Note: the PDK is modified. The flow below ran on ASAP7 with modified .lib files, in which the cells' delays, pin capacitances and power were randomly rescaled. The results are therefore not those of the original ASAP7. The other PDK files (.lef, .gds, wire RC) are unchanged.

$ cat config.mk
export PLATFORM = asap7
export DESIGN_NAME = seg7_reader
export DESIGN_NICKNAME = d
export VERILOG_FILES = /design/src/rtl/seg7_pkg.sv /design/src/rtl/seg7_glyph_decode.sv /design/src/rtl/seg7_reader.sv
export SDC_FILE = /design/constraint.sdc
export NUM_CORES = 1
export LEC_CHECK = 0
export ABC_AREA = 0
export BUFFER_PORTS_ARGS = -buffer_cell BUFx2_ASAP7_75t_R
export CAP_MARGIN = 10
export CORE_ASPECT_RATIO = 1.2
export CORE_MARGIN = 1
export CORE_UTILIZATION = 52
export CORNER = TC
export CTS_BUF_LIST = BUFx8_ASAP7_75t_R
export DETAILED_ROUTE_END_ITERATION = 8
export GPL_TIMING_DRIVEN = 0
export PLACE_DENSITY = 0.9
export SYNTH_ARGS = -nofsm -noshare
export SYNTH_HDL_FRONTEND = slang
export SYNTH_SLANG_ARGS = --single-unit
export TC_NLDM_LIB_FILES = /design/modified/asap7sc7p5t_AO_RVT_TT_nldm_211120.lib /design/modified/asap7sc7p5t_INVBUF_RVT_TT_nldm_220122.lib /design/modified/asap7sc7p5t_OA_RVT_TT_nldm_211120.lib /design/modified/asap7sc7p5t_SIMPLE_RVT_TT_nldm_211120.lib /design/modified/asap7sc7p5t_SEQ_RVT_TT_nldm_220123.lib
$ cat constraint.sdc
# times in ps, capacitances in fF
create_clock -name clk -period 220 [get_ports clk]
set_input_delay 44 -clock clk [delete_from_list [all_inputs] [get_ports clk]]
set_output_delay 44 -clock clk [all_outputs]
set_load 1 [all_outputs]
$ cat src/rtl/seg7_pkg.sv
// Shared 7-segment glyph table, FSM states and glyph helper.
// Used by the reader today and by the display encoder later.
package seg7_pkg;

  localparam logic [6:0] GLYPH_0 = 7'h3F;
  localparam logic [6:0] GLYPH_1 = 7'h06;
  localparam logic [6:0] GLYPH_2 = 7'h5B;
  localparam logic [6:0] GLYPH_3 = 7'h4F;
  localparam logic [6:0] GLYPH_4 = 7'h66;
  localparam logic [6:0] GLYPH_5 = 7'h6D;
  localparam logic [6:0] GLYPH_6 = 7'h7D;
  localparam logic [6:0] GLYPH_7 = 7'h07;
  localparam logic [6:0] GLYPH_8 = 7'h7F;
  localparam logic [6:0] GLYPH_9 = 7'h6F;
  localparam logic [6:0] GLYPH_A = 7'h77;
  localparam logic [6:0] GLYPH_B = 7'h7C;
  localparam logic [6:0] GLYPH_C = 7'h39;
  localparam logic [6:0] GLYPH_D = 7'h5E;
  localparam logic [6:0] GLYPH_E = 7'h79;
  localparam logic [6:0] GLYPH_F = 7'h71;
  localparam logic [6:0] GLYPH_BLANK = 7'h00;

  typedef enum logic [1:0] {
    SETTLE,
    ACCEPT,
    LOCKED
  } state_t;

  typedef struct packed {
    logic       legal;
    logic [3:0] digit;
  } glyph_t;

  // Illegal patterns return legal=0 with digit 0.
  function automatic glyph_t glyph_to_nibble(
    input logic [6:0] seg
  );
    glyph_t g;
    g.legal = 1'b1;
    g.digit = 4'h0;
    case (seg)
      GLYPH_0: g.digit = 4'h0;
      GLYPH_1: g.digit = 4'h1;
      GLYPH_2: g.digit = 4'h2;
      GLYPH_3: g.digit = 4'h3;
      GLYPH_4: g.digit = 4'h4;
      GLYPH_5: g.digit = 4'h5;
      GLYPH_6: g.digit = 4'h6;
      GLYPH_7: g.digit = 4'h7;
      GLYPH_8: g.digit = 4'h8;
      GLYPH_9: g.digit = 4'h9;
      GLYPH_A: g.digit = 4'hA;
      GLYPH_B: g.digit = 4'hB;
      GLYPH_C: g.digit = 4'hC;
      GLYPH_D: g.digit = 4'hD;
      GLYPH_E: g.digit = 4'hE;
      GLYPH_F: g.digit = 4'hF;
      default: g.legal = 1'b0;
    endcase
    return g;
  endfunction

endpackage

$ cat src/rtl/seg7_glyph_decode.sv
// Combinational glyph decoder: segment pattern to
// legal/blank flags and hex nibble.
module seg7_glyph_decode
  import seg7_pkg::*;
(
  input  logic [6:0] seg,
  output logic       legal,
  output logic       is_blank,
  output logic [3:0] digit
);

  glyph_t g;

  always_comb begin
    g        = glyph_to_nibble(seg);
    legal    = g.legal;
    digit    = g.digit;
    is_blank = (seg == GLYPH_BLANK);
  end

endmodule

$ cat src/rtl/seg7_reader.sv
// Debounced 7-segment reader with valid/ready output.
// Sequence checker built only with SEG7_READER_SEQ_CHECK_EN.
module seg7_reader
  import seg7_pkg::*;
#(
  parameter int STABLE_CYCLES = 4,
  parameter int CNT_W         = 8
) (
  input  logic             clk,
  input  logic             rst,
  input  logic [6:0]       seg_in,
  input  logic             out_ready,
  output logic             out_valid,
  output logic [3:0]       digit_out,
  output logic             blank,
  output logic             pattern_err,
  output logic             overrun,
  output logic             seq_ok,
  output logic [CNT_W-1:0] seq_err_count
);

  localparam logic [3:0] STABLE = 4'(STABLE_CYCLES);

  logic [6:0] seg_q;
  logic [3:0] cnt_q;
  logic [3:0] cnt_d;
  logic       mismatch;
  state_t     state_q;
  state_t     state_d;
  logic       accept;

  logic       legal;
  logic       is_blank;
  logic [3:0] digit;

  seg7_glyph_decode u_decode (
    .seg      (seg_q),
    .legal    (legal),
    .is_blank (is_blank),
    .digit    (digit)
  );

  assign mismatch = (seg_in != seg_q);

  always_comb begin
    cnt_d = cnt_q;
    if (mismatch)
      cnt_d = 4'd1;
    else if (cnt_q < STABLE)
      cnt_d = cnt_q + 4'd1;
  end

  always_ff @(posedge clk) begin
    if (rst) begin
      seg_q <= '0;
      cnt_q <= '0;
    end else begin
      seg_q <= seg_in;
      cnt_q <= cnt_d;
    end
  end

  // ACCEPT always completes, even if the bus moves on that edge.
  always_comb begin
    state_d = state_q;
    accept  = 1'b0;
    case (state_q)
      SETTLE: begin
        if (!mismatch && cnt_d == STABLE)
          state_d = ACCEPT;
      end
      ACCEPT: begin
        accept  = 1'b1;
        state_d = mismatch ? SETTLE : LOCKED;
      end
      LOCKED: begin
        if (mismatch)
          state_d = SETTLE;
      end
      default: state_d = SETTLE;
    endcase
  end

  always_ff @(posedge clk) begin
    if (rst)
      state_q <= SETTLE;
    else
      state_q <= state_d;
  end

  always_ff @(posedge clk) begin
    if (rst) begin
      out_valid   <= 1'b0;
      digit_out   <= '0;
      blank       <= 1'b0;
      pattern_err <= 1'b0;
      overrun     <= 1'b0;
    end else begin
      pattern_err <= accept && !legal && !is_blank;
      if (accept && legal) begin
        digit_out <= digit;
        out_valid <= 1'b1;
        if (out_valid && !out_ready)
          overrun <= 1'b1;
      end else if (out_valid && out_ready) begin
        out_valid <= 1'b0;
      end
      if (accept && is_blank)
        blank <= 1'b1;
      else if (mismatch)
        blank <= 1'b0;
    end
  end

`ifdef SEG7_READER_SEQ_CHECK_EN
  logic             have_ref;
  logic [3:0]       prev_q;
  logic [3:0]       prev_inc;
  logic [CNT_W-1:0] err_q;
  logic             ok_q;

  assign prev_inc = prev_q + 4'd1;

  // A blank drops the reference so the next digit starts fresh.
  always_ff @(posedge clk) begin
    if (rst) begin
      have_ref <= 1'b0;
      prev_q   <= '0;
      err_q    <= '0;
      ok_q     <= 1'b0;
    end else if (accept) begin
      if (legal) begin
        prev_q   <= digit;
        have_ref <= 1'b1;
        if (!have_ref) begin
          ok_q <= 1'b0;
        end else if (digit == prev_inc) begin
          ok_q <= 1'b1;
        end else begin
          ok_q <= 1'b0;
          if (err_q != '1)
            err_q <= err_q + 1'b1;
        end
      end else if (is_blank) begin
        have_ref <= 1'b0;
      end
    end
  end

  assign seq_ok        = ok_q;
  assign seq_err_count = err_q;
`else
  assign seq_ok        = 1'b0;
  assign seq_err_count = '0;
`endif

endmodule

$ cat asap7_excerpts/config.mk
# Excerpt of asap7/config.mk
# The design's config.mk overrides what is set with ?=.
export DONT_USE_CELLS          = *x1p*_ASAP7* *xp*_ASAP7*
export DONT_USE_CELLS          += SDF* ICG*
export PLACE_DENSITY ?= 0.60
export MIN_ROUTING_LAYER       ?= M2
export MIN_CLK_ROUTING_LAYER   ?= M4
export MAX_ROUTING_LAYER       ?= M7
$ cat asap7_excerpts/tech.lef
# Excerpt of asap7/lef/asap7_tech_1x_201209.lef
LAYER M2
  TYPE ROUTING ;
  DIRECTION HORIZONTAL ;
  WIDTH 0.018 ;
  PITCH 0.045 0.036 ;
END M2
LAYER M3
  TYPE ROUTING ;
  DIRECTION VERTICAL ;
  PITCH 0.036 ;
  WIDTH 0.018 ;
END M3
LAYER M4
  TYPE ROUTING ;
  DIRECTION HORIZONTAL ;
  PITCH 0.048 ;
  WIDTH 0.024 ;
END M4
LAYER M5
  TYPE ROUTING ;
  DIRECTION VERTICAL ;
  PITCH 0.048 ;
  WIDTH 0.024 ;
END M5
LAYER M6
  TYPE ROUTING ;
  DIRECTION HORIZONTAL ;
  PITCH 0.064 ;
  WIDTH 0.032 ;
END M6
LAYER M7
  TYPE ROUTING ;
  DIRECTION VERTICAL ;
  PITCH 0.064 ;
  WIDTH 0.032 ;
  TYPE ROUTING ;
  DIRECTION VERTICAL ;
END M7
# Excerpt of asap7/lef/asap7sc7p5t_28_R_1x_220121a.lef
SITE asap7sc7p5t
  CLASS CORE ;
  SIZE 0.054 BY 0.270 ;
END asap7sc7p5t
$ cat asap7_excerpts/setRC.tcl
# Excerpt of asap7/setRC.tcl
# kohm/um and fF/um, for estimates until the routed wires are extracted.
set_layer_rc -layer M2 -resistance 4.62311E-02 -capacitance 1.84542E-01
set_layer_rc -layer M3 -resistance 3.63251E-02 -capacitance 1.53955E-01
set_layer_rc -layer M4 -resistance 2.03083E-02 -capacitance 1.89434E-01
set_layer_rc -layer M5 -resistance 1.93005E-02 -capacitance 1.71593E-01
set_layer_rc -layer M6 -resistance 1.18619E-02 -capacitance 1.76146E-01
set_layer_rc -layer M7 -resistance 1.25311E-02 -capacitance 1.47030E-01
set_wire_rc -signal -resistance 3.23151E-02 -capacitance 1.73323E-01
set_wire_rc -clock -resistance 5.13971E-02 -capacitance 1.44549E-01
$ cat asap7_excerpts/modified/cells.lib
/* Modified .lib (not the original ASAP7 values) */
/* Excerpt of the modified library that the flow read. Cells: for some kinds of gate, the type with
   the most instances after synthesis (run 1). It also covers part of the worst setup path after
   layout (run 1). Delay tables are given for some arcs of that path, cut to the rows and columns
   near its slews and loads. Where several tables fit an arc's edges, the slowest sets its delay;
   tables that set no delay on this path are left out. The other tables are samples, cut to their
   first index points. All files have the units and conditions of the first. Other cells, attributes
   and tables are omitted. */
/* /design/modified/asap7sc7p5t_AO_RVT_TT_nldm_211120.lib (modified) */
library (asap7sc7p5t_AO_RVT_TT_nldm_211120) {
  delay_model : table_lookup;
  capacitive_load_unit (1,ff);
  leakage_power_unit : "1pW";
  time_unit : "1ps";
  voltage_unit : "1V";
  nom_voltage : 0.7;
  lu_table_template (delay_template_7x7_x1) {
    variable_1 : input_net_transition;
    variable_2 : total_output_net_capacitance;
  }
  cell (AO21x1_ASAP7_75t_R) {
    area : 0.08748;
    leakage_power () {
      value : 122.546;
    }
    pin (Y) {
      direction : output;
      function : "(A1 * A2) + (B)";
      max_capacitance : 46.08;
      timing () {
        related_pin : "A1";
        timing_sense : positive_unate;
        timing_type : combinational;
        cell_rise (delay_template_7x7_x1) {
          index_1 ("5, 10");
          index_2 ("0.72, 1.44, 2.88");
          values ( \
            "10.2654, 12.2802, 15.9414", \
            "10.9475, 12.9613, 16.6191" \
          );
        }
      }
    }
    pin (A1) {
      direction : input;
      capacitance : 0.656109;
      rise_capacitance : 0.656109;
      fall_capacitance : 0.646025;
    }
    pin (A2) {
      direction : input;
      capacitance : 0.672624;
      rise_capacitance : 0.672624;
      fall_capacitance : 0.67214;
    }
    pin (B) {
      direction : input;
      capacitance : 0.67347;
      rise_capacitance : 0.666122;
      fall_capacitance : 0.67347;
    }
  }
}
/* /design/modified/asap7sc7p5t_INVBUF_RVT_TT_nldm_220122.lib (modified) */
library (asap7sc7p5t_INVBUF_RVT_TT_nldm_211120) {
  lu_table_template (delay_template_7x7_x1) {
    variable_1 : input_net_transition;
    variable_2 : total_output_net_capacitance;
  }
  power_lut_template (power_template_7x7_x1) {
    variable_1 : input_transition_time;
    variable_2 : total_output_net_capacitance;
  }
  cell (BUFx2_ASAP7_75t_R) {
    area : 0.0729;
    leakage_power () {
      value : 170.532;
    }
    pin (Y) {
      direction : output;
      function : "A";
      max_capacitance : 92.16;
      internal_power () {
        related_pin : "A";
        rise_power (power_template_7x7_x1) {
          index_1 ("5, 10");
          index_2 ("1.44, 2.88");
          values ( \
            "0.212027, 0.222167", \
            "0.207581, 0.216878" \
          );
        }
      }
    }
    pin (A) {
      direction : input;
      capacitance : 0.518251;
      rise_capacitance : 0.518251;
      fall_capacitance : 0.518203;
    }
  }
  cell (BUFx6f_ASAP7_75t_R) {
    area : 0.1458;
    pin (Y) {
      direction : output;
      function : "A";
      max_capacitance : 184.32;
      timing () {
        related_pin : "A";
        timing_sense : positive_unate;
        timing_type : combinational;
        cell_fall (delay_template_7x7_x1) {
          index_1 ("10, 20");
          index_2 ("5.76, 11.52, 23.04");
          values ( \
            "19.3381, 22.9925, 29.5123", \
            "22.7745, 26.4293, 32.9336" \
          );
        }
      }
    }
    pin (A) {
      direction : input;
      capacitance : 1.16678;
      rise_capacitance : 1.16564;
      fall_capacitance : 1.16678;
    }
  }
  cell (INVx1_ASAP7_75t_R) {
    area : 0.04374;
    leakage_power () {
      value : 60.3674;
    }
    pin (Y) {
      direction : output;
      function : "!A";
      max_capacitance : 46.08;
    }
    pin (A) {
      direction : input;
      capacitance : 0.843102;
      rise_capacitance : 0.843102;
      fall_capacitance : 0.84272;
    }
  }
  cell (INVx2_ASAP7_75t_R) {
    area : 0.05832;
    pin (Y) {
      direction : output;
      function : "!A";
      max_capacitance : 92.16;
      timing () {
        related_pin : "A";
        timing_sense : negative_unate;
        timing_type : combinational;
        cell_rise (delay_template_7x7_x1) {
          index_1 ("10, 20");
          index_2 ("1.44, 2.88");
          values ( \
            "7.36862, 9.95679", \
            "9.85292, 13.1891" \
          );
        }
      }
    }
    pin (A) {
      direction : input;
      capacitance : 1.62222;
      rise_capacitance : 1.62222;
      fall_capacitance : 1.62059;
    }
  }
}
/* /design/modified/asap7sc7p5t_OA_RVT_TT_nldm_211120.lib (modified) */
library (asap7sc7p5t_OA_RVT_TT_nldm_211120) {
  lu_table_template (delay_template_7x7_x1) {
    variable_1 : input_net_transition;
    variable_2 : total_output_net_capacitance;
  }
  cell (OA211x2_ASAP7_75t_R) {
    area : 0.11664;
    leakage_power () {
      value : 152.108;
    }
    pin (Y) {
      direction : output;
      function : "(A1 * B * C) + (A2 * B * C)";
      max_capacitance : 92.16;
      timing () {
        related_pin : "A1";
        timing_sense : positive_unate;
        timing_type : combinational;
        cell_rise (delay_template_7x7_x1) {
          index_1 ("5, 10");
          index_2 ("1.44, 2.88");
          values ( \
            "26.5702, 30.7987", \
            "27.9933, 32.2271" \
          );
        }
      }
    }
    pin (A1) {
      direction : input;
      capacitance : 0.566187;
      rise_capacitance : 0.560423;
      fall_capacitance : 0.566187;
    }
    pin (A2) {
      direction : input;
      capacitance : 0.599613;
      rise_capacitance : 0.599315;
      fall_capacitance : 0.599613;
    }
    pin (B) {
      direction : input;
      capacitance : 0.456822;
      rise_capacitance : 0.456822;
      fall_capacitance : 0.449557;
    }
    pin (C) {
      direction : input;
      capacitance : 0.469167;
      rise_capacitance : 0.469167;
      fall_capacitance : 0.459193;
    }
  }
}
/* /design/modified/asap7sc7p5t_SIMPLE_RVT_TT_nldm_211120.lib (modified) */
library (asap7sc7p5t_SIMPLE_RVT_TT_nldm_211120) {
  lu_table_template (delay_template_7x7_x1) {
    variable_1 : input_net_transition;
    variable_2 : total_output_net_capacitance;
  }
  power_lut_template (power_template_7x7_x1) {
    variable_1 : input_transition_time;
    variable_2 : total_output_net_capacitance;
  }
  cell (AND2x2_ASAP7_75t_R) {
    area : 0.08748;
    leakage_power () {
      value : 155.777;
    }
    pin (Y) {
      direction : output;
      function : "(A * B)";
      max_capacitance : 92.16;
      internal_power () {
        related_pin : "B";
        rise_power (power_template_7x7_x1) {
          index_1 ("5, 10");
          index_2 ("1.44, 2.88, 5.76");
          values ( \
            "0.23463, 0.245252, 0.256129", \
            "0.230098, 0.240604, 0.25173" \
          );
        }
      }
    }
    pin (A) {
      direction : input;
      capacitance : 0.546158;
      rise_capacitance : 0.546158;
      fall_capacitance : 0.531216;
    }
    pin (B) {
      direction : input;
      capacitance : 0.594744;
      rise_capacitance : 0.594408;
      fall_capacitance : 0.594744;
    }
  }
  cell (AND5x2_ASAP7_75t_R) {
    area : 0.2916;
    pin (Y) {
      direction : output;
      function : "(A * B * C * D * E)";
      max_capacitance : 368.64;
      timing () {
        related_pin : "D";
        timing_sense : positive_unate;
        timing_type : combinational;
        cell_rise (delay_template_7x7_x1) {
          index_1 ("5, 10, 20, 40");
          index_2 ("5.76, 11.52");
          values ( \
            "42.8667, 54.2493", \
            "44.0277, 55.4468", \
            "45.9478, 57.3611", \
            "49.0422, 60.4617" \
          );
        }
      }
    }
    pin (A) {
      direction : input;
      capacitance : 1.12708;
      rise_capacitance : 1.12046;
      fall_capacitance : 1.12708;
    }
    pin (B) {
      direction : input;
      capacitance : 1.07234;
      rise_capacitance : 1.07234;
      fall_capacitance : 1.03376;
    }
    pin (C) {
      direction : input;
      capacitance : 1.10493;
      rise_capacitance : 1.10493;
      fall_capacitance : 1.06561;
    }
    pin (D) {
      direction : input;
      capacitance : 1.07081;
      rise_capacitance : 1.07081;
      fall_capacitance : 1.02455;
    }
    pin (E) {
      direction : input;
      capacitance : 1.05648;
      rise_capacitance : 1.05648;
      fall_capacitance : 1.01203;
    }
  }
  cell (NAND2x1_ASAP7_75t_R) {
    area : 0.08748;
    leakage_power () {
      value : 87.5861;
    }
    pin (Y) {
      direction : output;
      function : "(!A) + (!B)";
      max_capacitance : 46.08;
      timing () {
        related_pin : "A";
        timing_sense : negative_unate;
        timing_type : combinational;
        cell_rise (delay_template_7x7_x1) {
          index_1 ("5, 10");
          index_2 ("0.72, 1.44, 2.88");
          values ( \
            "6.84889, 8.80526, 12.621", \
            "7.98105, 10.0016, 13.8047" \
          );
        }
      }
    }
    pin (A) {
      direction : input;
      capacitance : 1.26743;
      rise_capacitance : 1.26743;
      fall_capacitance : 1.22108;
    }
    pin (B) {
      direction : input;
      capacitance : 1.26762;
      rise_capacitance : 1.26572;
      fall_capacitance : 1.26762;
    }
  }
  cell (NOR2x1_ASAP7_75t_R) {
    area : 0.08748;
    leakage_power () {
      value : 107.502;
    }
    pin (Y) {
      direction : output;
      function : "(!A * !B)";
      max_capacitance : 46.08;
      timing () {
        related_pin : "A";
        timing_sense : negative_unate;
        timing_type : combinational;
        cell_rise (delay_template_7x7_x1) {
          index_1 ("5, 10, 20");
          index_2 ("0.72, 1.44, 2.88");
          values ( \
            "6.93212, 9.02769, 13.156", \
            "8.05518, 10.1673, 14.3171", \
            "9.83828, 12.1885, 16.3605" \
          );
        }
      }
    }
    pin (A) {
      direction : input;
      capacitance : 1.14155;
      rise_capacitance : 1.09867;
      fall_capacitance : 1.14155;
    }
    pin (B) {
      direction : input;
      capacitance : 1.15959;
      rise_capacitance : 1.15959;
      fall_capacitance : 1.15677;
    }
  }
  cell (OR3x1_ASAP7_75t_R) {
    area : 0.08748;
    leakage_power () {
      value : 173.864;
    }
    pin (Y) {
      direction : output;
      function : "(A) + (B) + (C)";
      max_capacitance : 46.08;
    }
    pin (A) {
      direction : input;
      capacitance : 0.834028;
      rise_capacitance : 0.834028;
      fall_capacitance : 0.831071;
    }
    pin (B) {
      direction : input;
      capacitance : 0.779817;
      rise_capacitance : 0.763858;
      fall_capacitance : 0.779817;
    }
    pin (C) {
      direction : input;
      capacitance : 0.780221;
      rise_capacitance : 0.762772;
      fall_capacitance : 0.780221;
    }
  }
  cell (OR4x1_ASAP7_75t_R) {
    area : 0.10206;
    pin (Y) {
      direction : output;
      function : "(A) + (B) + (C) + (D)";
      max_capacitance : 46.08;
      timing () {
        related_pin : "C";
        timing_sense : positive_unate;
        timing_type : combinational;
        cell_fall (delay_template_7x7_x1) {
          index_1 ("5, 10, 20");
          index_2 ("0.72, 1.44");
          values ( \
            "31.2966, 34.8322", \
            "32.2092, 35.7507", \
            "33.968, 37.5228" \
          );
        }
      }
    }
    pin (A) {
      direction : input;
      capacitance : 0.840607;
      rise_capacitance : 0.840607;
      fall_capacitance : 0.835422;
    }
    pin (B) {
      direction : input;
      capacitance : 0.778116;
      rise_capacitance : 0.762914;
      fall_capacitance : 0.778116;
    }
    pin (C) {
      direction : input;
      capacitance : 0.772366;
      rise_capacitance : 0.757211;
      fall_capacitance : 0.772366;
    }
    pin (D) {
      direction : input;
      capacitance : 0.799797;
      rise_capacitance : 0.782257;
      fall_capacitance : 0.799797;
    }
  }
  cell (TIELOx1_ASAP7_75t_R) {
    area : 0.04374;
    leakage_power () {
      value : 1.78804;
    }
    pin (L) {
      direction : output;
      function : "0";
    }
  }
  cell (XNOR2x1_ASAP7_75t_R) {
    area : 0.17496;
    pin (Y) {
      direction : output;
      function : "(A * B) + (!A * !B)";
      max_capacitance : 46.08;
      timing () {
        related_pin : "A";
        timing_sense : positive_unate;
        timing_type : combinational;
        when : "B";
        cell_fall (delay_template_7x7_x1) {
          index_1 ("10, 20");
          index_2 ("0.72, 1.44, 2.88");
          values ( \
            "11.829, 13.1889, 15.7551", \
            "13.825, 15.2185, 17.7827" \
          );
        }
      }
    }
    pin (A) {
      direction : input;
      capacitance : 1.47397;
      rise_capacitance : 1.44177;
      fall_capacitance : 1.47397;
    }
    pin (B) {
      direction : input;
      capacitance : 1.47086;
      rise_capacitance : 1.46028;
      fall_capacitance : 1.47086;
    }
  }
  cell (XNOR2x2_ASAP7_75t_R) {
    area : 0.16038;
    leakage_power () {
      value : 302.767;
    }
    pin (Y) {
      direction : output;
      function : "(A * B) + (!A * !B)";
      max_capacitance : 92.16;
    }
    pin (A) {
      direction : input;
      capacitance : 0.943475;
      rise_capacitance : 0.939341;
      fall_capacitance : 0.943475;
    }
    pin (B) {
      direction : input;
      capacitance : 0.912138;
      rise_capacitance : 0.912138;
      fall_capacitance : 0.810697;
    }
  }
}
/* /design/modified/asap7sc7p5t_SEQ_RVT_TT_nldm_220123.lib (modified) */
library (asap7sc7p5t_SEQ_RVT_TT_nldm_220123) {
  lu_table_template (delay_template_7x7) {
    variable_1 : input_net_transition;
    variable_2 : total_output_net_capacitance;
  }
  power_lut_template (passive_power_template_7x1) {
    variable_1 : input_transition_time;
  }
  cell (DFFHQNx1_ASAP7_75t_R) {
    area : 0.2916;
    leakage_power () {
      value : 271.09;
    }
    pin (QN) {
      direction : output;
      function : "IQN";
      max_capacitance : 46.08;
      timing () {
        related_pin : "CLK";
        timing_sense : non_unate;
        timing_type : rising_edge;
        cell_fall (delay_template_7x7) {
          index_1 ("5, 10, 20");
          index_2 ("0.72, 1.44, 2.88");
          values ( \
            "27.2379, 30.3775, 35.3669", \
            "28.2812, 31.4199, 36.4099", \
            "30.244, 33.3836, 38.3726" \
          );
        }
      }
    }
    pin (CLK) {
      direction : input;
      capacitance : 0.455747;
      rise_capacitance : 0.455488;
      fall_capacitance : 0.455747;
      internal_power () {
        when : "(!D * !QN)";
        fall_power (passive_power_template_7x1) {
          index_1 ("5, 10");
          values ( \
            "0.516453, 0.513365" \
          );
        }
      }
    }
    pin (D) {
      direction : input;
      capacitance : 0.536469;
      rise_capacitance : 0.536469;
      fall_capacitance : 0.533478;
    }
    ff (IQN,IQNN) {
      clocked_on : "CLK";
      next_state : "!D";
    }
  }
}
(results with the modified .lib)
Word level (Yosys, flattened, before mapping) --
Cells that the tools add are included.
Storage, ports and cells: flip-flop bits (word level) 21, input port bits 10, output and inout bits 17
Operators by class: add/sub/neg operators 1, $lt $le $gt $ge 1, equal/unequal tests 22, muxes and demuxes 13, reductions and logical operators 18
Operators with widths (number):
- 7-bit == test, second input constant | 12
- 4-bit case mux with 15 select lines | 1
- 16-bit OR reduction | 1
- 7-bit by 3-bit == test with 1-bit output, second input constant | 2
- 7-bit by 6-bit == test with 1-bit output, second input constant | 2
- 4-bit two-way mux | 2
- 1-bit logical AND | 7
- 7-bit logical NOT | 1
- 7-bit != test | 1
- 1-bit two-way mux | 6
- 2-bit two-way mux | 3
- 2-bit case mux with 3 select lines | 1
- 4-bit by 1-bit adder with 4-bit output, second input constant | 1
- 4-bit by 3-bit == test with 1-bit output, second input constant | 1
- 1-bit logical NOT | 4
- 4-bit by 3-bit < comparator with 1-bit output, second input constant | 1
- 2-bit != test, second input constant | 2
- 2-bit AND reduction | 2
- 2-bit nonzero test | 2
- 2-bit by 1-bit == test with 1-bit output, second input constant | 1
- 2-bit == test, second input constant | 1
- 2-bit logical NOT | 1

Depth between registers and ports, before layout --
Gate-level depths: netlist (run 1).
word-level depth 7, gate-level depth with buffers 7, mapped depth without buffers 6

By module --
From an unflattened synthesis (run 1), not the netlist that was laid out.
Second synthesis, totals: cells, all modules 164, area total of the unflattened synthesis 19.406 um2
Modules (own cells, without submodules):
- seg7_reader | instances 1, cells each 108, area each 13.691 um2, seq. area each 6.124 um2
- seg7_glyph_decode | instances 1, cells each 56, area each 5.715 um2, seq. area each 0.000 um2

Least setup slack after synthesis (run 1) --
Ideal clock, no wire load.
kind reg-to-reg, from register seg_q[2], to register state_q[0], library setup time 12.1 ps, data arrival time 206.6 ps, path slack 1.3 ps, cell stages (with the launch flop) 8, clock period less this slack 218.7 ps, cells stage by stage DFFHQNx1 BUFx4f XNOR2x1 OR4x1 OR4x1 OR2x6 INVx2 AND5x2
On the way: cells in the longest elaborated chain, start to end 6
Ends and longest elaborated chain:
- from (decl) | line seg7_reader.sv:24 | logic [6:0] seg_q;
- from (signal assigned) | line seg7_reader.sv:58 | seg_q <= seg_in;
- 7-bit != test (*) | line seg7_reader.sv:43 | assign mismatch = (seg_in != seg_q);
- 4-bit two-way mux | line seg7_reader.sv:47 | if (mismatch)
- 4-bit by 3-bit == test with 1-bit output | line seg7_reader.sv:69 | if (!mismatch && cnt_d == STABLE)
- 1-bit logical AND | line seg7_reader.sv:69
- 2-bit != test (no source line)
- 2-bit AND reduction (no source line) (*)
- to (signal assigned) | line seg7_reader.sv:88 | state_q <= state_d;
- to (decl) | line seg7_reader.sv:28 | state_t state_q;
Mark *: on every way between the ends. The rest lies on a longest branch, timed or not. A chain may end at the register's enable or synchronous reset.

Worst setup path after layout (run 1) --
from register seg_q[0], to register state_q[0]
Same word-level chain as after synthesis.

Cells and area after synthesis (run 1), for the excerpt's cell types --
Cells by type:
- DFFHQNx1 | number 21, area of all instances 6.124 um2
- INVx1 | number 20, area of all instances 0.875 um2
- BUFx2 | number 16, area of all instances 1.166 um2
- AND2x2 | number 11, area of all instances 0.962 um2
- NOR2x1 | number 9, area of all instances 0.787 um2
- XNOR2x2 | number 6, area of all instances 0.962 um2
- AO21x1 | number 6, area of all instances 0.525 um2
- OR3x1 | number 5, area of all instances 0.437 um2
- OA211x2 | number 4, area of all instances 0.467 um2
- XNOR2x1 | number 3, area of all instances 0.525 um2
- OR4x1 | number 3, area of all instances 0.306 um2
- NAND2x1 | number 2, area of all instances 0.175 um2
- AND5x2 | number 1, area of all instances 0.292 um2
- INVx2 | number 1, area of all instances 0.058 um2
- TIELOx1 | number 1, area of all instances 0.044 um2
- other types (15) | number 40, area of all instances 4.826 um2
- all cells | number 149, area of all instances 18.531 um2

Worst setup path after layout (run 1), arc by arc --
Loads are pin plus wire capacitance. Wire resistance can move a delay away from a plain table lookup.
Launch: kind reg-to-reg, launch clock arrival 43.4 ps
Arcs:
- DFFHQNx1 | timing arc CLK -> QN, edges rise -> fall, input wire delay 0.0 ps, input transition 15.2 ps, output load 1.18 fF, arc delay 31.3 ps, arrival at the output 74.7 ps
- BUFx6f | timing arc A -> Y, edges fall -> fall, input wire delay 0.0 ps, input transition 13.5 ps, output load 8.29 fF, arc delay 21.9 ps, arrival at the output 96.6 ps
- XNOR2x1 | timing arc A -> Y, edges fall -> fall, input wire delay 0.4 ps, input transition 14.4 ps, output load 0.95 fF, arc delay 13.1 ps, arrival at the output 110.2 ps
- OR4x1 | timing arc C -> Y, edges fall -> fall, input wire delay 0.1 ps, input transition 7.9 ps, output load 0.85 fF, arc delay 32.4 ps, arrival at the output 142.7 ps
- OR4x1 | timing arc B -> Y, edges fall -> fall, input wire delay 0.1 ps, input transition 12.9 ps, output load 2.47 fF, arc delay 38.8 ps, arrival at the output 181.5 ps
- OR2x6 | timing arc B -> Y, edges fall -> fall, input wire delay 0.4 ps, input transition 23.4 ps, output load 3.23 fF, arc delay 26.9 ps, arrival at the output 208.8 ps
- INVx2 | timing arc A -> Y, edges fall -> rise, input wire delay 0.2 ps, input transition 10.4 ps, output load 2.02 fF, arc delay 8.4 ps, arrival at the output 217.4 ps
- AND5x2 | timing arc D -> Y, edges rise -> rise, input wire delay 0.3 ps, input transition 10.5 ps, output load 0.65 fF, arc delay 34.0 ps, arrival at the output 251.6 ps
End of the path: data arrival time 251.6 ps, required time 255.4 ps, path slack 3.7 ps

(results with the modified .lib)
==> results.txt, run 1 <==
----------------------------------------------------
[STA]
  Worst-case headroom to the max-slew limit ... 84.69%
  Final count of pins violating max slew ... 0
  Slew at the pin with the worst max-slew slack ... 48.98 ps
  Final clock period utilization by the worst path ... 98.31%
  Maximum achievable frequency ... 4623 MHz
  Setup repair after global routing missed its margin ... no
  Number of setup violations in the final report ... 0
  Worst clock skew ... 2.090 ps
  Endpoints failing hold ... 0
  Final worst path period need ... 216.3 ps

[Final layout]
  Synthesis-to-layout area growth ... 20.14%
  Proportion of layout cells with a drive suffix above 1 ... 38.76%
  Design area ... 22.26 µm²
  Multi-input logic area ... 10.03 µm²
  Storage cell area ... 6.138 µm²
  Most common cell after layout, fill and taps aside ... BUFx2
  Commonest non-fill, non-tap cells in the layout ... 31 x BUFx2, 20 x INVx1, 20 x DFFHQNx1
  Final core utilization ... 66.39%
  Layout net count ... 189
  Filler Cell Count ... 178
  Antenna cell count ... 0

[Job]
  Max Cap Violations ... 0

[Floorplan]
  Height of the die ... 8.539 µm
  Die area ... 63.61 µm²
  Die boundary width ... 7.449 µm
  Number of top-level pins ... 27
  Starting Density ... 55.26%
  Core Rows ... 23
  Floorplan core area ... 33.53 µm²

[Route]
  Drt pass-1 iters ... 3
  Number of nets with antenna violations after detailed routing ... 0
  Per-cell routed wire length ... 1.451 µm
  Number of remaining DRC errors ... 0
  Via density ... 5.848
  Total via count after detailed routing ... 1310
  Detailed-route wire length ... 325 µm
  Detailed router's first-iteration violation count ... 27

[Critical path]
  Critical path fanouts, max ... 9
  Type of element launching the critical path ... register
  Classification of the worst setup path ... reg -> reg
  Endpoint class of the critical path ... register
  Required time of the critical path ... 255 ps
  Worst path arrival time ... 252 ps

[Synth]
  Flip-flop and latch count after synthesis ... 21
  Synth unique cells ... 30
  Sequential share of the synthesized area ... 33.04%
  Gate count of the mapped netlist ... 149
  Number of warning messages in the yosys log ... 1
  Syn avg cell area ... 0.1244 µm²
  Mapped Area ... 18.53 µm²

[Global routing]
  GR Util M4 ... 2.086%
  Leftover overflow at the end of global routing ... 0
  First-pass GRT wire length ... 551 µm
  Total routing resource utilization after global routing ... 6.630%
  Number of global-route vias before repair ... 1324
  Routing usage on M2 ... 12.08%
  Most used routing layer ... M3
  M3 usage ... 15.65%
  Largest net degree at the start of global routing ... 12

[Clocking]
  Cts hold-fix bufs ... 0
  TritonCTS clock tree ... done
  Root buffer cell ... BUFx8
  Clock buffer count from CTS ... 3
  Worst-Skew Late Latency ... 43 ps
  Maximum root-to-sink buffer count ... 2
  Number of clock sinks ... 21
  # H-tree levels ... 1
  Clock transition at the registers of the reported paths ... 15 ps

[Outcome]
  Run status ... completed

[Place]
  Half-perimeter wire length after placement ... 265.4 µm
  Count of buffers from port buffering ... 16
  Dpl cell area ... 21.39 µm²
  Weighted congestion at the end of routability-driven global placement ... 0.5178

[Hold path]
  Min-Delay Path Class ... in -> reg

[Pwr]
  Total leakage power ... 23.59 nW
  Peak VDD IR ... 7.327 mV
  Cell Pwr Density ... 11410 nW/µm²

----------------------------------------------------
[cells in the mapped netlist]
master / instances / area share, %
TIELOx1: 1 / 0.24
AO22x1: 1 / 0.71
AND3x1: 11 / 5.2
NOR3x1: 2 / 1.7
AOI21x1: 2 / 1.3
XNOR2x2: 6 / 5.2
OAI22x1: 1 / 0.79
OR2x6: 1 / 0.94
AOI211x1: 3 / 2.8
NAND2x1: 2 / 0.94
OR4x1: 3 / 1.7
NOR2x1: 9 / 4.2
AND4x1: 3 / 1.7
BUFx2: 16 / 6.3
OR3x1: 5 / 2.4
AND5x1: 1 / 0.63
OA211x2: 4 / 2.5
AOI221x1: 2 / 2.2
AO21x1: 6 / 2.8
OA21x2: 4 / 2.2
INVx2: 1 / 0.31
AND5x2: 1 / 1.6
DFFHQNx1: 21 / 33
XNOR2x1: 3 / 2.8
AO32x1: 5 / 3.1
OAI21x1: 1 / 0.63
AND2x2: 11 / 5.2
XOR2x2: 1 / 0.87
INVx1: 20 / 4.7
BUFx4f: 2 / 1.3
[what timing repair did]
item	in CTS	in global routing
setup buffers	0	3
gates cloned	0	0
pin swaps	1	1
endpoints found under the setup margin	1	1
resized for setup	1	1
[report_power, final]
part,switching [mW],internal [mW]
Clock,0.0343,0.0751
Combinational,0.0185,0.0203
Sequential,0.00246,0.103
Total,0.0552,0.199
[metal layers]
layer  wire length, µm  up-vias
M2                 109      677
M1                   -      540
M6                   0        0
M5                  11        0
M7                   0        -
M3                 177       75
M4                  27       18
[cells by family (layout without fill, tap and decap cells)]
kind of cell           after synthesis  count (layout)  synth area share (%)
other                                1               9                0.2360
XOR/XNOR                            10              10                 8.891
AO/OA/AOI/OAI                       29              29                 19.12
AND/OR/NAND/NOR                     49              49                 26.12
flip-flops                          21              21                 33.04
buffers and inverters               39              60                 12.59
[flip-flops by register name, summed over array words and instances, names as in the netlist]
signal	cells
overrun	1
blank	1
state_q	2
out_valid	1
digit_out	4
cnt_q	4
seg_q	7
pattern_err	1
[area by class of cell]
| cell class | instances | share of cell area [%] |
|---|---|---|
| repair buffers | 19 | 6.680 |
| clock buffers | 4 | 3.143 |
| plain buffers | 16 | 5.566 |
| inverters | 21 | 4.191 |
| flip-flops and latches | 21 | 27.57 |
| well taps | 46 | 6.025 |
| tie cells | 9 | 1.768 |
| multi-input cells | 88 | 45.06 |
[worst paths after layout]
kind,slack (ps),start,depth (start not counted),end
worst min-delay path,25,seg_in[6],2,seg_q[6]$_SDFF_PP0_
worst max-delay path,4,seg_q[0]$_SDFF_PP0_,7,state_q[0]$_SDFFE_PP0P_
worst min register to register,35,cnt_q[2]$_SDFF_PP0_,1,cnt_q[2]$_SDFF_PP0_
worst max register to register,4,seg_q[0]$_SDFF_PP0_,7,state_q[0]$_SDFFE_PP0P_
[metrics by stage]
stage	setup slack, ps	instances	setup TNS [ps]	hold slack (ps)	power, mW
after floorplan	1.265	157	0	32.90	0.1404
after global placement	-17.37	219	-17.37	33.58	0.1459
after detailed placement	-19.18	219	-19.18	34.76	0.1469
after CTS	1.179	221	0	25.74	0.2534
after global routing	0.8318	224	0	24.98	0.2599
final	3.710	224	0	25.49	0.2541
[worst max-delay path, stage by stage, from the launching register on]
cell and delay [ps]:
DFFHQNx1 31, BUFx6f 22, XNOR2x1 13, OR4x1 32, OR4x1 39, OR2x6 27, INVx2 8, AND5x2 34
Note: power is estimated with default switching activity, not from simulation.
==> run 2: changes to the inputs <==
- CORE_UTILIZATION: 52 -> 45
- PLACE_DENSITY: 0.9 -> 0.81
- SYNTH_HIERARCHICAL: default -> 1
- SYNTH_MINIMUM_KEEP_SIZE: default -> 0
(results with the modified .lib)
==> run 2 against run 1 <==
Effect of this change:
- the run now ends with setup timing unresolved
- synthesized area grew 4.7%
- clock power shrank 13%
- design area grew 8.8%
- clock-buffer cell count shrank 1
- setup slack lost 72 ps
- global-route usage shrank 1.4 points
==> results.txt, run 2 <==
----------------------------------------------------
[Final layout]
  Commonest non-fill, non-tap cells in the layout ... 30 x INVx1, 28 x BUFx2, 21 x DFFHQNx1
  Proportion of layout cells with a drive suffix above 1 ... 45.32%
  Most flops, register ... seg_q
  Most common cell after layout, fill and taps aside ... INVx1
  Design area ... 24.23 µm²
  Synthesis-to-layout area growth ... 24.87%
  Number of flip-flops under the largest register name ... 7
  Filler Cell Count ... 220
  Antenna cell count ... 0
  Largest registers ... seg_q x7, cnt_q x4, digit_out x4
  Layout net count ... 214
  Final cell count without fillers ... 255

[Critical path]
  Critical path fanouts, max ... 6
  Cell count along the critical path ... 12
  Worst-path cell with the longest stage delay ... OR4x2
  Minimum setup slack among reg-to-reg paths ... -69 ps
  Worst path arrival time ... 329 ps
  Family with the most delay on the worst path ... simple AND/OR/NAND/NOR gates
  Worst R2R Start ... seg_q[0]$_SDFF_PP0_
  Endpoint class of the critical path ... register
  Worst Path Buf+Inv ... 4
  Type of element launching the critical path ... register
  Required time of the critical path ... 260 ps
  R2R depth ... 12
  End of the worst register-to-register path ... digit_out[2]$_SDFFE_PP0P_
  Crit-path max cell delay ... 40 ps
  Cell-by-cell listing of the critical path ... INVx1, BUFx6f, AND2x4, AO32x1, OA21x2, OR3x2, OR4x2, INVx1, OR3x1, BUFx6f, NAND2x1, OA211x2
  Classification of the worst setup path ... reg -> reg

[Outcome]
  Run status ... finished with violations
  Violated checks ... setup timing

[Pwr]
  Cell Pwr Density ... 10240 nW/µm²
  Peak VDD IR ... 4.226 mV
  Total leakage power ... 30.16 nW
  Power consumption ... 248.1 µW

[Route]
  Per-cell routed wire length ... 1.110 µm
  Number of remaining DRC errors ... 0
  Detailed router's first-iteration violation count ... 29
  Drt pass-1 iters ... 2
  Total via count after detailed routing ... 1323
  Via density ... 5.188
  Detailed-route wire length ... 283 µm
  Number of nets with antenna violations after detailed routing ... 0

[Synth]
  Most repeated cell in the gate-level netlist after synthesis ... INVx1
  Dominant cells by area after synthesis ... DFFHQNx1 32%, INVx1 7.2%, AND3x1 5.4%, AND2x2 5.0%, XNOR2x2 5.0%
  Async set or reset register ratio after synthesis ... 0%
  Gate count of the mapped netlist ... 164
  Syn avg cell area ... 0.1183 µm²
  Most used DFF post-synth ... DFFHQNx1
  Mapped Area ... 19.41 µm²
  Synth area leader ... DFFHQNx1
  Synth unique cells ... 30
  Sequential share of the synthesized area ... 31.56%
  Ranking of synthesized cells by instance count ... 32 x INVx1, 21 x DFFHQNx1, 12 x AND3x1, 12 x BUFx2, 11 x AND2x2
  Flip-flop and latch count after synthesis ... 21
  Number of warning messages in the yosys log ... 33
  Area share of the largest cell type after synthesis ... 31.56%

[STA]
  Final count of pins violating max slew ... 0
  Final clock period utilization by the worst path ... 131.2%
  Endpoints failing hold ... 0
  Maximum achievable frequency ... 3464 MHz
  Number of setup violations in the final report ... 8
  Worst clock skew ... 2.058 ps
  Setup repair after global routing missed its margin ... yes
  Final worst path period need ... 288.7 ps
  Worst-case headroom to the max-slew limit ... 88.09%
  Aggregate negative setup slack ... -461.0 ps
  Slew at the pin with the worst max-slew slack ... 38.13 ps
  Setup slack of the critical path after layout ... -68.66 ps

[Clocking]
  # H-tree levels ... 1
  Cts hold-fix bufs ... 0
  Root buffer cell ... BUFx8
  Maximum root-to-sink buffer count ... 2
  Clock transition at the registers of the reported paths ... 16 ps
  Worst-Skew Late Latency ... 44 ps
  TritonCTS clock tree ... done
  Number of clock sinks ... 21
  Clock buffer count from CTS ... 3

[Global routing]
  Leftover overflow at the end of global routing ... 0
  First-pass GRT wire length ... 507 µm
  Largest net degree at the start of global routing ... 13
  Number of global-route vias before repair ... 1266
  Total routing resource utilization after global routing ... 5.201%

[Place]
  Weighted congestion at the end of routability-driven global placement ... 0.4804
  Dpl cell area ... 22.57 µm²
  Half-perimeter wire length after placement ... 224.6 µm
  Count of buffers from port buffering ... 16
  Inst Count DP ... 240

[Hold path]
  Worst Hold Path Cells ... 2
  Min-Delay Path Class ... in -> reg
  Hold worst-path end ... overrun$_SDFFE_PP0P_
  Source of the worst hold timing path ... rst

[Floorplan]
  Core Rows ... 26
  Die area ... 73.49 µm²
  Number of top-level pins ... 27
  Floorplan core area ... 41.70 µm²
  Die boundary width ... 7.994 µm
  Height of the die ... 9.193 µm
  Starting Density ... 46.54%

[Job]
  Max Cap Violations ... 0

----------------------------------------------------
==> run 2: cell families after synthesis <==
group	after synthesis	share of synthesized area, %
AND/OR/NAND/NOR	62	31.56
buffers and inverters	51	17.43
flip-flops	21	31.56
AO/OA/AOI/OAI	19	10.67
XOR/XNOR	10	8.565
other	1	0.2254
==> run 2: through the flow <==
stage               utilization, %  hold WS (ps)  setup WS, ps
floorplan                        -         30.94        -63.88
global placement             54.13         31.74        -74.62
detailed placement           54.13         31.90        -76.23
CTS                          56.71         21.90        -69.91
global route                 58.11         22.04        -76.56
finish                       58.11         22.53        -68.66
==> run 2: how the worst max path moves through the flow <==
stage                                end                start  slack [ps]
2_1_floorplan  digit_out[1]$_SDFFE_PP0P_  seg_q[1]$_SDFF_PP0_         -64
3_3_place_gp   digit_out[1]$_SDFFE_PP0P_  seg_q[3]$_SDFF_PP0_         -75
3_5_place_dp   digit_out[1]$_SDFFE_PP0P_  seg_q[3]$_SDFF_PP0_         -76
4_1_cts        digit_out[2]$_SDFFE_PP0P_  seg_q[0]$_SDFF_PP0_         -70
5_1_grt        digit_out[2]$_SDFFE_PP0P_  seg_q[1]$_SDFF_PP0_         -77
6_report       digit_out[2]$_SDFFE_PP0P_  seg_q[0]$_SDFF_PP0_         -69
==> run 2: metal layers <==
| layer | track usage (%) | up-vias | wire length, µm |
|---|---|---|---|
| M7 | 0 | - | 0 |
| M6 | 0 | 0 | 0 |
| M5 | 2.352 | 0 | 10 |
| M4 | 1.981 | 12 | 21 |
| M3 | 10.26 | 51 | 141 |
| M2 | 10.78 | 668 | 109 |
| M1 | - | 592 | - |
==> run 2: where the power goes <==
part / switching [mW] / leakage (nW) / internal (mW)
clock: 0.0368 / 0.956 / 0.0579
combinational: 0.0209 / 23.7 / 0.0274
sequential: 0.00203 / 5.50 / 0.103
==> run 2: what timing repair did <==
action / CTS / global route
endpoints found under the setup margin: 7 / 8
pin swaps: 4 / 2
cloned: 1 / 0
endpoints found under the hold margin: 0 / 0
gates resized for setup: 3 / 0
setup buffers: 4 / 6
==> run 2: cell type report <==
class / instances / area, µm² / share of cell area (%)
plain buffers: 19 / 2.085 / 8.604
clock buffers: 3 / 0.5249 / 2.166
clock inverters: 1 / 0.05832 / 0.2407
inverters: 32 / 1.429 / 5.897
multi-input cells: 91 / 9.871 / 40.73
flip-flops and latches: 21 / 6.124 / 25.27
well taps: 52 / 1.516 / 6.258
tie cells: 9 / 0.3937 / 1.625
repair buffers: 27 / 2.231 / 9.206
==> run 2: worst reg2reg max path, stage by stage (launching register included) <==
cell and delay [ps]:
DFFHQNx1 34, INVx1 10, BUFx6f 19, AND2x4 18, AO32x1 19, OA21x2 25
OR3x2 32, OR4x2 40, INVx1 10, OR3x1 17, BUFx6f 21, NAND2x1 6
OA211x2 34
==> run 3: changes to the inputs <==
- CORE_MARGIN: 1 -> 0.75
(results with the modified .lib)
==> run 3 against run 2 <==
Effect of this change:
- the run still ends with setup timing unresolved
- total power down 0.70%
- clock skew about the same
- critical path depth stayed put
- sequential share of layout area is 0.25 points higher
- clock power hardly changed
- via count fell by 0.45%
- flip-flop and latch count unchanged
- maximum frequency is 0.46% lower
- critical path type unchanged
- largest power group unchanged
==> results.txt, run 3 (same netlist as run 2, synthesis figures left out) <==
----------------------------------------------------
[Place]
  Count of buffers from port buffering ... 16
  Worst setup slack after placement ... -74.92 ps
  Weighted congestion at the end of routability-driven global placement ... 0.4882
  Half-perimeter wire length after placement ... 214.3 µm

[Final layout]
  Storage cell area ... 6.124 µm²
  Proportion of layout cells with a drive suffix above 1 ... 44.78%
  Antenna cell count ... 0
  Multi-input logic area ... 9.871 µm²
  Most common cell after layout, fill and taps aside ... INVx1
  Final core utilization ... 57.55%
  Filler Cell Count ... 226
  Synthesis-to-layout area growth ... 23.67%
  Number of flip-flops under the largest register name ... 7
  Layout net count ... 212
  Largest registers ... seg_q x7, cnt_q x4, digit_out x4
  Most flops, register ... seg_q
  Commonest non-fill, non-tap cells in the layout ... 30 x INVx1, 28 x BUFx2, 21 x DFFHQNx1

[STA]
  Maximum achievable frequency ... 3448 MHz
  Aggregate negative setup slack ... -442.9 ps
  Endpoints failing hold ... 0
  Final count of pins violating max slew ... 0
  Number of setup violations in the final report ... 8
  Worst clock skew ... 2.033 ps
  Setup repair after global routing missed its margin ... yes
  Final clock period utilization by the worst path ... 131.8%
  Worst-case headroom to the max-slew limit ... 88.43%
  Final worst hold slack ... 22.19 ps
  Setup slack of the critical path after layout ... -69.99 ps
  Slew at the pin with the worst max-slew slack ... 37.04 ps
  Final worst path period need ... 290.0 ps

[Critical path]
  Crit-path max cell delay ... 39 ps
  Classification of the worst setup path ... reg -> reg
  Type of element launching the critical path ... register
  Cell-by-cell listing of the critical path ... INVx1, BUFx6f, AND2x4, AO32x1, OA21x2, OR3x2, OR4x2, INVx1, OR3x1, BUFx6f, NAND2x1, OA211x2
  Worst path arrival time ... 330 ps
  Critical path fanouts, max ... 6
  Worst-path cell with the longest stage delay ... OR4x2
  Endpoint class of the critical path ... register
  Required time of the critical path ... 260 ps
  R2R depth ... 12

[Route]
  Highest metal layer used by the detailed router ... M5
  Detailed-routing wirelength on M2 ... 105 µm
  Total via count after detailed routing ... 1317
  Per-cell routed wire length ... 1.075 µm
  Drt pass-1 iters ... 3
  Routed wl M3 ... 138 µm
  Number of nets with antenna violations after detailed routing ... 0
  Via density ... 5.206
  Detailed router's first-iteration violation count ... 49
  Detailed-routed wire length on M4 ... 21 µm
  Number of remaining DRC errors ... 0
  Detailed-route wire length ... 272 µm

[Global routing]
  Total routing resource utilization after global routing ... 5.562%
  Largest net degree at the start of global routing ... 13
  First-pass GRT wire length ... 480 µm
  Leftover overflow at the end of global routing ... 0
  Number of global-route vias before repair ... 1282

[Job]
  Max Cap Violations ... 0

[Pwr]
  Total leakage power ... 29.69 nW
  Power dissipated by switching net loads ... 59.18 µW
  Power consumption ... 246.4 µW
  Net Sw Frac ... 24.02%
  Portion of total power attributed to combinational logic ... 18.9%
  Sequential power share ... 42.7%
  Peak VDD IR ... 2.878 mV
  Clock group share of total power ... 38.4%
  Power Internal ... 187.2 µW
  Cell Pwr Density ... 10270 nW/µm²

[Floorplan]
  Die area ... 65.15 µm²
  Number of top-level pins ... 27
  Starting Density ... 46.54%
  Floorplan core area ... 41.70 µm²
  Height of the die ... 8.693 µm
  Die boundary width ... 7.494 µm
  Core Rows ... 26

[Outcome]
  Violated checks ... setup timing
  Run status ... finished with violations

[Clocking]
  Number of clock sinks ... 21
  # H-tree levels ... 1
  Maximum root-to-sink buffer count ... 2
  Root buffer cell ... BUFx8
  Clock transition at the registers of the reported paths ... 16 ps
  TritonCTS clock tree ... done
  Clock buffer count from CTS ... 3
  Worst-Skew Late Latency ... 44 ps

[Hold path]
  Min-Delay Path Class ... in -> reg
  Worst Hold Path Cells ... 2

----------------------------------------------------
==> run 3: per-layer routing <==
layer  global-route usage (%)  vias to the layer above
M1                          -                      589
M2                      10.59                      658
M3                      12.11                       56
M4                      2.153                       14
M5                      2.008                        0
M6                          0                        0
M7                          0                        -
==> run 3: through the flow <==
step                area [µm²]  instances
global placement         22.57        240
detailed placement       22.57        240
CTS                      23.82        251
global route             24.00        253
finish                   24.00        253
floorplan                19.89        172
==> run 3: final cells by class <==
cell class,count,area share [%]
clock inverters,1,0.2430
flip-flops and latches,21,25.52
plain buffers,19,8.688
clock buffers,3,2.187
repair buffers,25,8.323
inverters,32,5.954
multi-input cells,91,41.13
tie cells,9,1.640
well taps,52,6.318
==> run 3: timing repair <==
| action | 4_1_cts | 5_1_grt |
|---|---|---|
| endpoints found under the setup margin | 7 | 8 |
| setup buffers | 6 | 2 |
| hold endpoints to repair | 0 | 0 |
| gates cloned | 1 | 0 |
| hold buffers | 0 | 0 |
| pin swaps | 5 | 1 |
| resized for setup | 3 | 0 |
==> run 3: power by group through the flow <==
| stage | registers (mW) | clock network (mW) | logic, mW |
|---|---|---|---|
| 4_1_cts | 0.105 | 0.0955 | 0.0459 |
| 2_1_floorplan | 0.108 | 0 | 0.0367 |
| 5_1_grt | 0.105 | 0.0992 | 0.0488 |
| 3_5_place_dp | 0.109 | 0 | 0.0427 |
| 6_report | 0.105 | 0.0945 | 0.0466 |
| 3_3_place_gp | 0.109 | 0 | 0.0425 |
==> run 3: path summary, 6_finish.rpt <==
check / end / from / slack [ps]
max: digit_out[2]$_SDFFE_PP0P_ / seg_q[1]$_SDFF_PP0_ / -70
min: overrun$_SDFFE_PP0P_ / rst / 22
max reg2reg: digit_out[2]$_SDFFE_PP0P_ / seg_q[1]$_SDFF_PP0_ / -70
min reg2reg: overrun$_SDFFE_PP0P_ / overrun$_SDFFE_PP0P_ / 32
==> run 3: critical path: cells and delay by family, from the launching register on <==
| family | cells | cell delay, ps |
|---|---|---|
| and+or+nand+nor | 5 | 111 |
| buffers and inverters | 4 | 60 |
| DFF | 1 | 34 |
| AOI/OAI and AO/OA | 3 | 77 |
